$ cat config.mk
export PLATFORM = asap7
export DESIGN_NAME = mult_ctrl_flat
export DESIGN_NICKNAME = d
export VERILOG_FILES = /design/src/rtl/mult_ctrl_if.sv /design/src/rtl/mult_ctrl.sv /design/src/flat_wrapper.sv
export SDC_FILE = /design/constraint.sdc
export NUM_CORES = 1
export LEC_CHECK = 0
export ABC_AREA = 1
export BUFFER_PORTS_ARGS = -buffer_cell BUFx2_ASAP7_75t_R
export CORE_AREA = 1.5 1.5 21 21.2
export CORNER = BC
export DETAILED_ROUTE_END_ITERATION = 7
export DIE_AREA = 0 0 22.5 22.7
export HOLD_SLACK_MARGIN = 2.0
export PLACE_DENSITY = 0.62
export SYNTH_ARGS = -nofsm -noshare
export SYNTH_HDL_FRONTEND = slang
export SYNTH_SLANG_ARGS = --single-unit
export TNS_END_PERCENT = 100
$ cat constraint.sdc
# times in ps, capacitances in fF
create_clock -name clk -period 470 [get_ports clk]
set_clock_uncertainty 5 [all_clocks]
set_input_delay 23.5 -clock clk [delete_from_list [all_inputs] [get_ports clk]]
set_output_delay 23.5 -clock clk [all_outputs]
set_load 2 [all_outputs]
$ cat src/rtl/mult_ctrl_if.sv
// Handshake and result bundle for the mult_ctrl sequential multiplier.
interface mult_ctrl_if #(
    parameter int WIDTH = 32
);
    logic             start;
    logic             is_signed;
    logic [WIDTH-1:0] a;
    logic [WIDTH-1:0] b;
    logic             busy;
    logic             done;
    logic [WIDTH-1:0] hi;
    logic [WIDTH-1:0] lo;

    modport master (output start, is_signed, a, b, input busy, done, hi, lo);
    modport slave  (input start, is_signed, a, b, output busy, done, hi, lo);
endinterface

$ cat src/rtl/mult_ctrl.sv
// Iterative shift-add multiplier, one partial product per RUN cycle.
// Signed (MULT) support is compiled in only when SIGNED_MULT_EN is defined.
module mult_ctrl #(
    parameter int WIDTH = 32
) (
    input  logic       clk,
    input  logic       reset,
    mult_ctrl_if.slave bus
);
    localparam int              CW   = $clog2(WIDTH) + 1;
    localparam logic [1:0]      IDLE = 2'd0;
    localparam logic [1:0]      RUN  = 2'd1;
    localparam logic [1:0]      DONE = 2'd2;
    localparam logic [CW-1:0]   LAST = CW'(WIDTH - 1);

    logic [1:0]         state_q,  state_d;
    logic [WIDTH-1:0]   mcand_q,  mcand_d;
    logic [WIDTH-1:0]   mplier_q, mplier_d;
    logic [WIDTH-1:0]   acc_q,    acc_d;
    logic [WIDTH-1:0]   hi_q,     hi_d;
    logic [WIDTH-1:0]   lo_q,     lo_d;
    logic [CW-1:0]      cnt_q,    cnt_d;
    logic               busy_q,   busy_d;
    logic               done_q,   done_d;
`ifdef SIGNED_MULT_EN
    logic               neg_q,    neg_d;
`endif

    logic [WIDTH:0]     sum_s;
    logic [2*WIDTH-1:0] prod_s;
    logic [2*WIDTH-1:0] res_s;

`ifdef SIGNED_MULT_EN
    function automatic logic [WIDTH-1:0] magnitude(input logic [WIDTH-1:0] v, input logic en);
        if (en && v[WIDTH-1]) begin
            return ~v + WIDTH'(1);
        end else begin
            return v;
        end
    endfunction
`endif

    // One shift-add step: the adder carry becomes the new MSB of the shifted pair.
    always_comb begin
        if (mplier_q[0]) begin
            sum_s = {1'b0, acc_q} + {1'b0, mcand_q};
        end else begin
            sum_s = {1'b0, acc_q};
        end
        prod_s = {sum_s, mplier_q[WIDTH-1:1]};
`ifdef SIGNED_MULT_EN
        res_s = neg_q ? (~prod_s + (2*WIDTH)'(1)) : prod_s;
`else
        res_s = prod_s;
`endif
    end

    // Next-state and datapath control.
    always_comb begin
        state_d  = state_q;
        mcand_d  = mcand_q;
        mplier_d = mplier_q;
        acc_d    = acc_q;
        hi_d     = hi_q;
        lo_d     = lo_q;
        cnt_d    = cnt_q;
`ifdef SIGNED_MULT_EN
        neg_d    = neg_q;
`endif
        case (state_q)
            IDLE, DONE: begin
                if (bus.start) begin
`ifdef SIGNED_MULT_EN
                    mcand_d  = magnitude(bus.a, bus.is_signed);
                    mplier_d = magnitude(bus.b, bus.is_signed);
                    neg_d    = bus.is_signed & (bus.a[WIDTH-1] ^ bus.b[WIDTH-1]);
`else
                    mcand_d  = bus.a;
                    mplier_d = bus.b;
`endif
                    acc_d    = '0;
                    cnt_d    = '0;
                    state_d  = RUN;
                end else begin
                    state_d  = IDLE;
                end
            end
            RUN: begin
                acc_d    = prod_s[2*WIDTH-1:WIDTH];
                mplier_d = prod_s[WIDTH-1:0];
                cnt_d    = cnt_q + CW'(1);
                if (cnt_q == LAST) begin
                    hi_d    = res_s[2*WIDTH-1:WIDTH];
                    lo_d    = res_s[WIDTH-1:0];
                    state_d = DONE;
                end else begin
                    state_d = RUN;
                end
            end
            default: begin
                state_d = IDLE;
            end
        endcase
        busy_d = (state_d == RUN);
        done_d = (state_d == DONE);
    end

    // State and result registers; reset aborts any operation in flight.
    always_ff @(posedge clk or posedge reset) begin
        if (reset) begin
            state_q  <= IDLE;
            mcand_q  <= '0;
            mplier_q <= '0;
            acc_q    <= '0;
            hi_q     <= '0;
            lo_q     <= '0;
            cnt_q    <= '0;
            busy_q   <= 1'b0;
            done_q   <= 1'b0;
`ifdef SIGNED_MULT_EN
            neg_q    <= 1'b0;
`endif
        end else begin
            state_q  <= state_d;
            mcand_q  <= mcand_d;
            mplier_q <= mplier_d;
            acc_q    <= acc_d;
            hi_q     <= hi_d;
            lo_q     <= lo_d;
            cnt_q    <= cnt_d;
            busy_q   <= busy_d;
            done_q   <= done_d;
`ifdef SIGNED_MULT_EN
            neg_q    <= neg_d;
`endif
        end
    end

    assign bus.busy = busy_q;
    assign bus.done = done_q;
    assign bus.hi   = hi_q;
    assign bus.lo   = lo_q;
endmodule
$ cat src/flat_wrapper.sv
// flat-port wrapper written by rule: the top's interface ports become plain ports
module mult_ctrl_flat 
#(
    parameter int WIDTH = 32
)
  (clk, reset, bus_start, bus_is_signed, bus_a, bus_b, bus_busy, bus_done, bus_hi, bus_lo);
  mult_ctrl_if #(.WIDTH(WIDTH)) bus_i ();
  input  logic clk;
  input  logic reset;
  input wire logic [$bits(bus_i.start)-1:0] bus_start;
  input wire logic [$bits(bus_i.is_signed)-1:0] bus_is_signed;
  input wire logic [$bits(bus_i.a)-1:0] bus_a;
  input wire logic [$bits(bus_i.b)-1:0] bus_b;
  output wire logic [$bits(bus_i.busy)-1:0] bus_busy;
  output wire logic [$bits(bus_i.done)-1:0] bus_done;
  output wire logic [$bits(bus_i.hi)-1:0] bus_hi;
  output wire logic [$bits(bus_i.lo)-1:0] bus_lo;
  assign bus_i.start = bus_start;
  assign bus_i.is_signed = bus_is_signed;
  assign bus_i.a = bus_a;
  assign bus_i.b = bus_b;
  assign bus_busy = bus_i.busy;
  assign bus_done = bus_i.done;
  assign bus_hi = bus_i.hi;
  assign bus_lo = bus_i.lo;
  mult_ctrl #(.WIDTH(WIDTH)) u_core (.clk(clk), .reset(reset), .bus(bus_i));
endmodule
==> summary.md, run 1 <==
| Metric | Value |
|---|---|
| Grt ovf | `0` |
| Clk slew on worst S/H paths | `14 ps` |
| Buffers and inverters on the worst path | `1` |
| # Post-CTS Setup Buffers | `0` |
| Tmin final | `approximately 370 ps` |
| Post-synthesis cell type count | `37` |
| Hold_ws | `7.05 ps` |
| Maximum vdd drop | `0.00478 V` |
| Largest family of logic cells by synthesized area | `compound AO/OA/AOI/OAI gates` |
| DR DRC count | `0` |
| Worst path slowest cell | `INVx1` |
| Seq/Total Area, Yosys | `37.7%` |
| Port bufs | `132` |
| Vias per cell | `6.46` |
| Die Ht | `22.7 um` |
| Endpoint class of the critical path | `flop` |
| Most instantiated cells after synthesis | `INVx1, NOR2x1, DFFASRHQNx1` |
| Core ar. | `about 380 sq um` |
| Die ar. | `~510 sq um` |
| RSZ-0062 raised after global routing | `false` |
| Simple logic cell fraction of the synthesized area | `22.8%` |
| IO Pins | `about 130` |
| Compound-Gate Fraction of Synth Area | `23.1%` |
| Final Slew Violations | `0` |
| Skew-Pair Late Insertion Delay | `71 ps` |
| CP max FO | `37` |
| Detail Route Antenna Nets | `0` |
| Initial Util | `44.6%` |
| Setup Viol. Count Final | `0` |
| Mean post-synth cell area | `0.135 sq um` |
| Die width | `around 23 um` |
| Adder-cell share of the synthesized area | `0.199%` |
| N_diodes | `0` |
| CTS H-Tree Depth | `4` |
| Outcome | `complete, no violations` |
| Synthesized area | `between 150 and 200 sq um` |
| Hold WC Path Type | `in -> reg` |
| Post-DP HPWL | `2.65 mm` |
| Number of global-route vias before repair | `11300` |
| Total Routing Usage GR | `8.64%` |
| GP Congestion | `about 0.57` |
| CP top delay family | `simple AND/OR/NAND/NOR gates` |
| Share of Yosys cell area claimed by the top area cell type | `a little under two fifths` |
| Largest net degree at the start of global routing | `79` |
| Synth top area cells | `DFFASRHQNx1, NOR2x1, AOI21x1, OAI21x1, NAND2x1` |
| Cell Rows | `slightly above 70` |
| CP Data Required Time | `525 ps` |
| Period utilization | `about four fifths` |
| CP cell instances | `NOR2x1, AND3x1, AND3x1, AND2x2, INVx1, AO21x1` |
| Share of layout cells above drive strength 1 | `between 30% and 40%` |
| Hold Violations, Final | `0` |
| Critical path type | `reg -> reg` |
| Fraction of registers with async set/reset | `100%` |
| Top-count cell post-synth | `INVx1` |
| Iter 0 DRT Violations | `between 200 and 250` |
| Total Nets Final | `1792` |
| Worst path most repeated cell | `AND3x1` |
| Worst Max-Slew Pin Slew | `approximately 170 ps` |
| CTS tree | `built` |
| Pwr dens | `21000 mW/mm^2` |
| Critical Path Source Type | `flop` |
| Dominant cell type by area after synthesis | `DFFASRHQNx1` |
| Synth warn | `1` |
| Max-slew headroom | `45.7%` |
| Vias | `12100` |
| Max cap viols | `0` |
| Setup TNS | `0 ps` |
| # resized after CTS | `0` |
| Synth Flop Type | `DFFASRHQNx1` |
| Cells after synthesis | `1246` |
| P_leak | `104 nW` |
| Seq cells post-synth | `168` |
| Final Routed Wirelength | `3.57 mm` |
| Critical Path Max Stage Delay | `81 ps` |
| Fmax | `2710 MHz` |
| XOR/XNOR Fraction of Synth Area | `6.75%` |
| Worst path arrival time | `424 ps` |
| Layout overhead on the synthesized area | `21.4%` |
| First-pass GRT wire length | `between 5 and 6 mm` |
| CTS sink cnt | `168` |
| Clk buf depth | `2` |
| Drt wl/cell | `1.90 um` |
| Root Buffer | `BUFx4` |
| Number of buffers created by CTS | `17` |
| TritonRoute pass-1 iters | `4` |
==> power breakdown <==
group | internal, W | switching [W]
Clock | 0.000224 | 0.000225
Sequential | 0.000884 | 0.000304
Combinational | 0.00116 | 0.00151
==> cell families after synthesis <==
kind of cell | count (synthesis)
xor+xnor | 69
simple gates | 394
buf+inv | 265
other cells | 1
flops | 168
compound gates | 347
fa+ha+maj | 2
==> worst reg2reg max path, stage by stage (launching register included) <==
cell	delay [ps]
DFFASRHQNx1	55
NOR2x1	19
AND3x1	24
AND3x1	63
AND2x2	78
INVx1	83
AO21x1	34
==> path summary, 6_finish.rpt <==
path / start / end / slack, ps / cells after the start
max: u_core.cnt_q[0]$_DFFE_PP0P_ / u_core.bus.lo[31]$_DFFE_PP0P_ / 101 / 6
max reg2reg: u_core.cnt_q[0]$_DFFE_PP0P_ / u_core.bus.lo[31]$_DFFE_PP0P_ / 101 / 6
max in group asynchronous: reset / u_core.mplier_q[24]$_DFFE_PP0P_ / 345 / 5
min: bus_a[17] / u_core.mcand_q[17]$_DFFE_PP0P_ / 7 / 6
min reg2reg: u_core.mplier_q[23]$_DFFE_PP0P_ / u_core.mplier_q[23]$_DFFE_PP0P_ / 39 / 1
min in group asynchronous: reset / u_core.bus.hi[28]$_DFFE_PP0P_ / 10 / 4
==> placed cells by master (no fill, tap or decap), types with 2 or more instances in the layout <==
master,instances
NAND2x1,89
AO21x1,82
NOR2x2,26
OAI21x1,90
INVx5,7
NAND3x1,7
AO21x2,4
AO22x2,2
NOR2x1,169
XOR2x1,16
AO32x1,17
OAI22x1,5
AOI22x1,2
AO22x1,3
BUFx10,16
BUFx3,6
AND3x1,47
INVx1,174
OA22x2,2
OA21x2,24
BUFx6f,3
AOI21x1,92
AND2x4,3
TIEHIx1,168
BUFx2,365
DFFASRHQNx1,168
AND2x2,7
AOI221x1,4
INVx3,5
XOR2x2,24
XNOR2x2,23
OR2x2,15
NAND2x2,30
AO221x1,20
XNOR2x1,6
INVx2,7
==> timing repair <==
| item | in CTS | in global routing |
|---|---|---|
| setup endpoints to repair | 0 | 0 |
| hold buffers | 230 | 2 |
| hold endpoints to repair | 128 | 2 |
==> layout make-up <==
class	count	area (sq um)
clock buffers	18	3.44
clock inverters	12	1.37
fillers	2094	173
inverters	183	8.16
multi-input cells	812	89.1
flip-flops and latches	168	63.7
well taps	144	4.20
tie cells	168	7.35
repair buffers	373	27.5
==> flip-flops by register name, indices dropped and copies added, names as in the netlist <==
register	count
u_core.acc_q	32
u_core.bus.hi	32
u_core.bus.lo	32
u_core.mcand_q	32
u_core.mplier_q	32
u_core.cnt_q	6
u_core.bus.done	1
u_core.state_q	1
==> metrics by stage <==
step           cell area (sq um)  setup WS [ps]  utilization (%)  power [W]  cells
4_1_cts                      205            100             54.2    0.00433   1876
5_1_grt                      205           88.1             54.2    0.00448   1878
3_3_place_gp                 183            109             48.5    0.00376   1616
3_5_place_dp                 183            106             48.5    0.00377   1616
6_report                     205            101             54.2    0.00431   1878
2_1_floorplan                176            126                -    0.00354   1413
==> layer usage <==
layer / global-route usage, % / wire, um
M2: 20.4 / 1480
M3: 17.3 / 1730
M4: 2.12 / 227
M5: 2.37 / 132
M6: 0 / 0
M7: 0 / 0
(Power assumes the default switching activity.)
==> run 2: changes to the inputs <==
==> constraint.sdc (replaced) <==
# times in ps, capacitances in fF
create_clock -name clk -period 350 [get_ports clk]
set_clock_uncertainty 5 [all_clocks]
set_input_delay 17.5 -clock clk [delete_from_list [all_inputs] [get_ports clk]]
set_output_delay 17.5 -clock clk [all_outputs]
set_load 2 [all_outputs]
==> run 2 against run 1 <==
- routed wire length increased by 2.7%
- global-route usage grew 0.22 points
- flip-flop and latch count unchanged
- power rose by 38%
- clock power rose by 50%
- final cell count increased by 1.8%
- first-iteration DRC count decreased by 33%
- critical path type unchanged
==> summary.md, run 2 (same netlist as run 1, synthesis figures left out) <==
| Metric | Value |
|---|---|
| # Post-CTS Setup Buffers | `0` |
| Final Slew Violations | `0` |
| Hold WC Path Type | `in -> reg` |
| Root Buffer | `BUFx4` |
| N_diodes | `0` |
| Pwr Total | `about 0.0059 W` |
| Share of layout cells above drive strength 1 | `~34%` |
| Max-slew headroom | `between 50% and 60%` |
| CP Data Required Time | `394 ps` |
| Largest net degree at the start of global routing | `79` |
| TritonRoute pass-1 iters | `4` |
| Outcome | `complete, no violations` |
| Total Routing Usage GR | `a little under 9%` |
| M3 GRT Util | `between 10% and 20%` |
| Vias | `12300` |
| Worst Max-Slew Pin Slew | `157 ps` |
| Core ar. | `378 sq um` |
| P_leak | `106 nW` |
| Fillers | `2076` |
| IO Pins | `about 130` |
| CP max FO | `5` |
| Setup TNS | `0 ps` |
| Number of buffers created by CTS | `17` |
| Clk slew on worst S/H paths | `between 10 and 15 ps` |
| CTS H-Tree Depth | `4` |
| First-pass GRT wire length | `5.79 mm` |
| Detail Route Antenna Nets | `0` |
| Die width | `about 23 um` |
| Port bufs | `approximately 130` |
| Clk buf depth | `2` |
| Grt ovf | `0` |
| Critical path type | `reg -> reg` |
| Iter 0 DRT Violations | `about 170` |
| Fmax | `~3600 MHz` |
| CTS sink cnt | `168` |
| Cell Rows | `72` |
| CTS tree | `built` |
| Die Ht | `22.7 um` |
| Vias per cell | `between 6 and 7` |
| Post-DP HPWL | `~2.7 mm` |
| Pwr dens | `28400 mW/mm^2` |
| Min-Delay Path Depth | `6` |
| GP Congestion | `0.588` |
| Number of global-route vias before repair | `~11000` |
| Maximum vdd drop | `about 0.0067 V` |
| Critical Path Source Type | `flop` |
| Max cap viols | `0` |
| Drt wl/cell | `1.92 um` |
| GRT Max-Usage Layer | `M2` |
| Skew-Pair Late Insertion Delay | `66 ps` |
| M2 usage | `20.7%` |
| RSZ-0062 raised after global routing | `false` |
| Setup Viol. Count Final | `0` |
| Worst path arrival time | `approximately 320 ps` |
| Period utilization | `79.3%` |
| Final Routed Wirelength | `between 3 and 4 mm` |
| Post-route cell area | `208 sq um` |
| DR DRC count | `0` |
| Layout overhead on the synthesized area | `23.4%` |
| Most frequent cells in the layout | `BUFx2, INVx1, NOR2x1, DFFASRHQNx1, TIEHIx1` |
| Most common cell after layout, fill and taps aside | `BUFx2` |
| Placed Area | `184 sq um` |
| Initial Util | `around 45%` |
| Total Nets Final | `1825` |
| Endpoint class of the critical path | `flop` |
| Hold Violations, Final | `0` |
| Tmin final | `277 ps` |
| Die ar. | `511 sq um` |
| Placed Cells | `around 1600` |
| Non-Filler Instances | `1911` |
| M4 Use GR | `2.23%` |
| R2R cell count | `12` |
==> run 2: path summary, 6_finish.rpt <==
| check | from | slack [ps] | endpoint |
|---|---|---|---|
| max | u_core.mcand_q[1]$_DFFE_PP0P_ | 73 | u_core.bus.hi[27]$_DFFE_PP0P_ |
| min | bus_a[5] | 6 | u_core.mcand_q[5]$_DFFE_PP0P_ |
| max reg2reg | u_core.mcand_q[1]$_DFFE_PP0P_ | 73 | u_core.bus.hi[27]$_DFFE_PP0P_ |
| min reg2reg | u_core.mplier_q[22]$_DFFE_PP0P_ | 39 | u_core.mplier_q[22]$_DFFE_PP0P_ |
| max in group asynchronous | reset | 257 | u_core.mplier_q[13]$_DFFE_PP0P_ |
| min in group asynchronous | reset | 12 | u_core.bus.hi[24]$_DFFE_PP0P_ |
==> run 2: routing by layer <==
metal,routed length (um),share of wire [%]
M7,0,0
M6,0,0
M5,114,3.1
M4,237,6.5
M3,1840,50
M2,1480,40
==> run 2: repair_timing <==
action,4_1_cts,5_1_grt
hold buffers,256,2
endpoints found under the hold margin,120,2
resized for setup,0,0
==> run 2: cell type report <==
type	instances	area, sq um	share of cell area (%)
sequential	168	63.7	30.6
clock buffer	23	4.59	2.21
clock inverter	7	1.08	0.518
multi-input combinational	812	89.1	42.8
tap	144	4.20	2.02
inverter	183	8.16	3.92
timing repair buffer	406	30.0	14.4
tie	168	7.35	3.53
==> run 2: worst max-delay path, cell delays in order (launching register included) <==
cell	delay, ps
DFFASRHQNx1	58
INVx1	22
FAx1	33
INVx1	12
NAND2x1	16
OAI21x1	16
NAND2x2	17
AOI21x1	21
NAND2x1	15
NAND3x1	9
NAND2x1	13
AOI21x1	11
AOI21x1	11
==> run 2: stage by stage <==
stage                     util, %  setup WS [ps]  hold WS (ps)
after floorplan                 -           11.5          15.4
after global placement       48.6           79.7          27.3
after detailed placement     48.6           76.9          27.5
after CTS                    55.1           71.5          2.00
after global routing         55.1           61.3          2.15
final                        55.1           72.6          5.80
==> run 2: power by group <==
| group | leakage [nW] | internal [W] | switching, W |
|---|---|---|---|
| registers | 18.9 | 0.00119 | 0.000399 |
| logic | 82.2 | 0.00161 | 0.00206 |
| clock network | 4.86 | 0.000380 | 0.000292 |
==> run 3: changes to the inputs <==
--- a/config.mk
+++ b/config.mk
@@ -12,7 +12,7 @@
 export DETAILED_ROUTE_END_ITERATION = 7
 export DIE_AREA = 0 0 22.5 22.7
 export HOLD_SLACK_MARGIN = 2.0
-export PLACE_DENSITY = 0.62
+export PLACE_DENSITY = 0.64
 export SYNTH_ARGS = -nofsm -noshare
 export SYNTH_HDL_FRONTEND = slang
 export SYNTH_SLANG_ARGS = --single-unit
==> constraint.sdc (replaced) <==
# times in ps, capacitances in fF
create_clock -name clk -period 240 [get_ports clk]
set_clock_uncertainty 5 [all_clocks]
set_input_delay 12 -clock clk [delete_from_list [all_inputs] [get_ports clk]]
set_output_delay 12 -clock clk [all_outputs]
set_load 2 [all_outputs]
==> run 3 against run 2 <==
- the run now ends with negative setup slack unresolved
- maximum frequency rose by 14%
- first-iteration DRC count rose by 12%
- flip-flop and latch count did not move
- combinational power rose by 74%
- power rose by 59%
- largest cell class unchanged
==> summary.md, run 3 (same netlist as run 1, synthesis figures left out) <==
| Metric | Value |
|---|---|
| Outcome | `complete, but fails checks` |
| Violated checks | `negative setup slack` |
| Fmax | `4100 MHz` |
| Hold WC Path Type | `in -> reg` |
| R2R Path End | `u_core.acc_q[25]$_DFFE_PP0P_` |
| Non-Filler Instances | `2088` |
| CTS tree | `built` |
| Critical Path Max Stage Delay | `45 ps` |
| First-pass GRT wire length | `6.18 mm` |
| Skew-Pair Late Insertion Delay | `68 ps` |
| N_diodes | `0` |
| Period utilization | `102%` |
| Clk buf depth | `2` |
| Fin util | `59.3%` |
| Core ar. | `378 sq um` |
| Setup Viol. Count Final | `10` |
| Port bufs | `~130` |
| R2R setup slack | `-4 ps` |
| Vias per cell | `6.29` |
| Placed Cells | `1721` |
| Min-Delay Path Depth | `8` |
| Final Routed Wirelength | `3.85 mm` |
| Vias | `~13000` |
| Layout overhead on the synthesized area | `32.9%` |
| Iter 0 DRT Violations | `186` |
| GP Congestion | `0.588` |
| Total Routing Usage GR | `9.45%` |
| Post-route worst setup slack | `-4.18 ps` |
| IO Pins | `134` |
| Maximum vdd drop | `just under 0.01 V` |
| Pwr dens | `about 42000 mW/mm^2` |
| Worst path slowest cell | `DFFASRHQNx1` |
| Max cap viols | `0` |
| R2R cell count | `12` |
| Final Slew Violations | `0` |
| Most common cell after layout, fill and taps aside | `BUFx2` |
| Clk slew on worst S/H paths | `15 ps` |
| Drt wl/cell | `1.85 um` |
| Critical Path Source Type | `flop` |
| Max-slew headroom | `63.0%` |
| Endpoint class of the critical path | `flop` |
| Number of buffers created by CTS | `17` |
| Hold Path Sink | `u_core.mplier_q[26]$_DFFE_PP0P_` |
| Post-DP HPWL | `approximately 2.9 mm` |
| Most frequent cells in the layout | `BUFx2, INVx1, DFFASRHQNx1, TIEHIx1, NOR2x1` |
| Tmin final | `around 240 ps` |
| Die width | `22.5 um` |
| CTS sink cnt | `168` |
| Hold Violations, Final | `0` |
| Hold Crit Start | `bus_b[26]` |
| DR DRC count | `0` |
| CP cell instances | `NOR2x1, FAx1, INVx1, NAND2x1, NOR2x1, OAI21x1, OAI21x1, NAND2x1, NAND2x1, XOR2x1, AOI21x1, OAI21x1` |
| Number of global-route vias before repair | `~12000` |
| Die Ht | `22.7 um` |
| P_leak | `121 nW` |
| Root Buffer | `BUFx4` |
| Worst Max-Slew Pin Slew | `~120 ps` |
| Hold_ws | `8.20 ps` |
| CP max FO | `3` |
| Reg2reg start | `u_core.mcand_q[0]$_DFFE_PP0P_` |
| Post-Place Worst Slack | `-6.10 ps` |
| Critical path type | `reg -> reg` |
| Largest net degree at the start of global routing | `52` |
| Initial Util | `between 40% and 50%` |
| Cell Rows | `just over 70` |
| Worst path arrival time | `290 ps` |
| TritonRoute pass-1 iters | `4` |
| RSZ-0062 raised after global routing | `true` |
| Total Nets Final | `2000` |
| Die ar. | `511 sq um` |
| CTS H-Tree Depth | `4` |
| Grt ovf | `0` |
| CP Data Required Time | `286 ps` |
| Share of layout cells above drive strength 1 | `40.8%` |
| Detail Route Antenna Nets | `0` |
run 3: worst max-delay path, delay by kind of cell, from the launching register on:
family,cells,cell delay (ps)
flip-flops,1,45
adder cells (fa/ha/maj),1,25
AO/OA/AOI/OAI,4,62
AND/OR/NAND/NOR,5,65
XOR/XNOR,1,12
buffers and inverters,1,11
run 3: worst max-delay path by stage:
stage / start / end / slack (ps) / depth (start not counted)
4_1_cts: u_core.mcand_q[0]$_DFFE_PP0P_ / u_core.acc_q[27]$_DFFE_PP0P_ / -6 / 12
3_5_place_dp: u_core.acc_q[0]$_DFFE_PP0P_ / u_core.acc_q[27]$_DFFE_PP0P_ / -6 / 12
2_1_floorplan: u_core.mcand_q[0]$_DFFE_PP0P_ / u_core.acc_q[27]$_DFFE_PP0P_ / -2 / 12
6_report: u_core.mcand_q[0]$_DFFE_PP0P_ / u_core.acc_q[25]$_DFFE_PP0P_ / -4 / 12
3_3_place_gp: u_core.acc_q[0]$_DFFE_PP0P_ / u_core.acc_q[27]$_DFFE_PP0P_ / -4 / 12
5_1_grt: u_core.mcand_q[0]$_DFFE_PP0P_ / u_core.acc_q[27]$_DFFE_PP0P_ / -15 / 12
run 3: power by group:
group / internal (W) / switching (W)
logic: 0.00294 / 0.00342
registers: 0.00173 / 0.000364
clock network: 0.000498 / 0.000445
run 3: cell type report:
class                           count  area [sq um]
Multi-Input combinational cell    812          89.4
Clock buffer                       22          4.05
Tap cell                          144          4.20
Inverter                          183          8.25
Timing Repair Buffer              581          45.9
Tie cell                          168          7.35
Fill cell                        2083           154
Clock inverter                     10          1.41
Sequential cell                   168          63.7
run 3: stage by stage:
stage	TNS, ps	instance area (sq um)	power [W]
after floorplan	-6.50	176	0.00692
after global placement	-22.5	193	0.00783
after detailed placement	-51.8	193	0.00786
after CTS	-47.5	221	0.00922
after global routing	-270	224	0.00977
final	-16.8	224	0.00940
run 3: repair_timing:
action / 4_1_cts / 5_1_grt
cloned: 0 / 0
pin swaps: 18 / 80
resized for setup: 2 / 8
setup buffers: 9 / 30
endpoints found under the hold margin: 108 / 0
hold buffers: 297 / 0
endpoints found under the setup margin: 42 / 52
run 3: metal layers:
metal | wire length, um | part of all wire (%) | GRT usage, % | up-vias
M7 | 1 | 0.026 | 0 | -
M6 | 0 | 0 | 0 | 4
M5 | 133 | 3.5 | 2.60 | 4
M4 | 280 | 7.3 | 2.61 | 111
M3 | 1940 | 50 | 19.3 | 583
M2 | 1500 | 39 | 21.6 | 7279
M1 | - | - | - | 5146
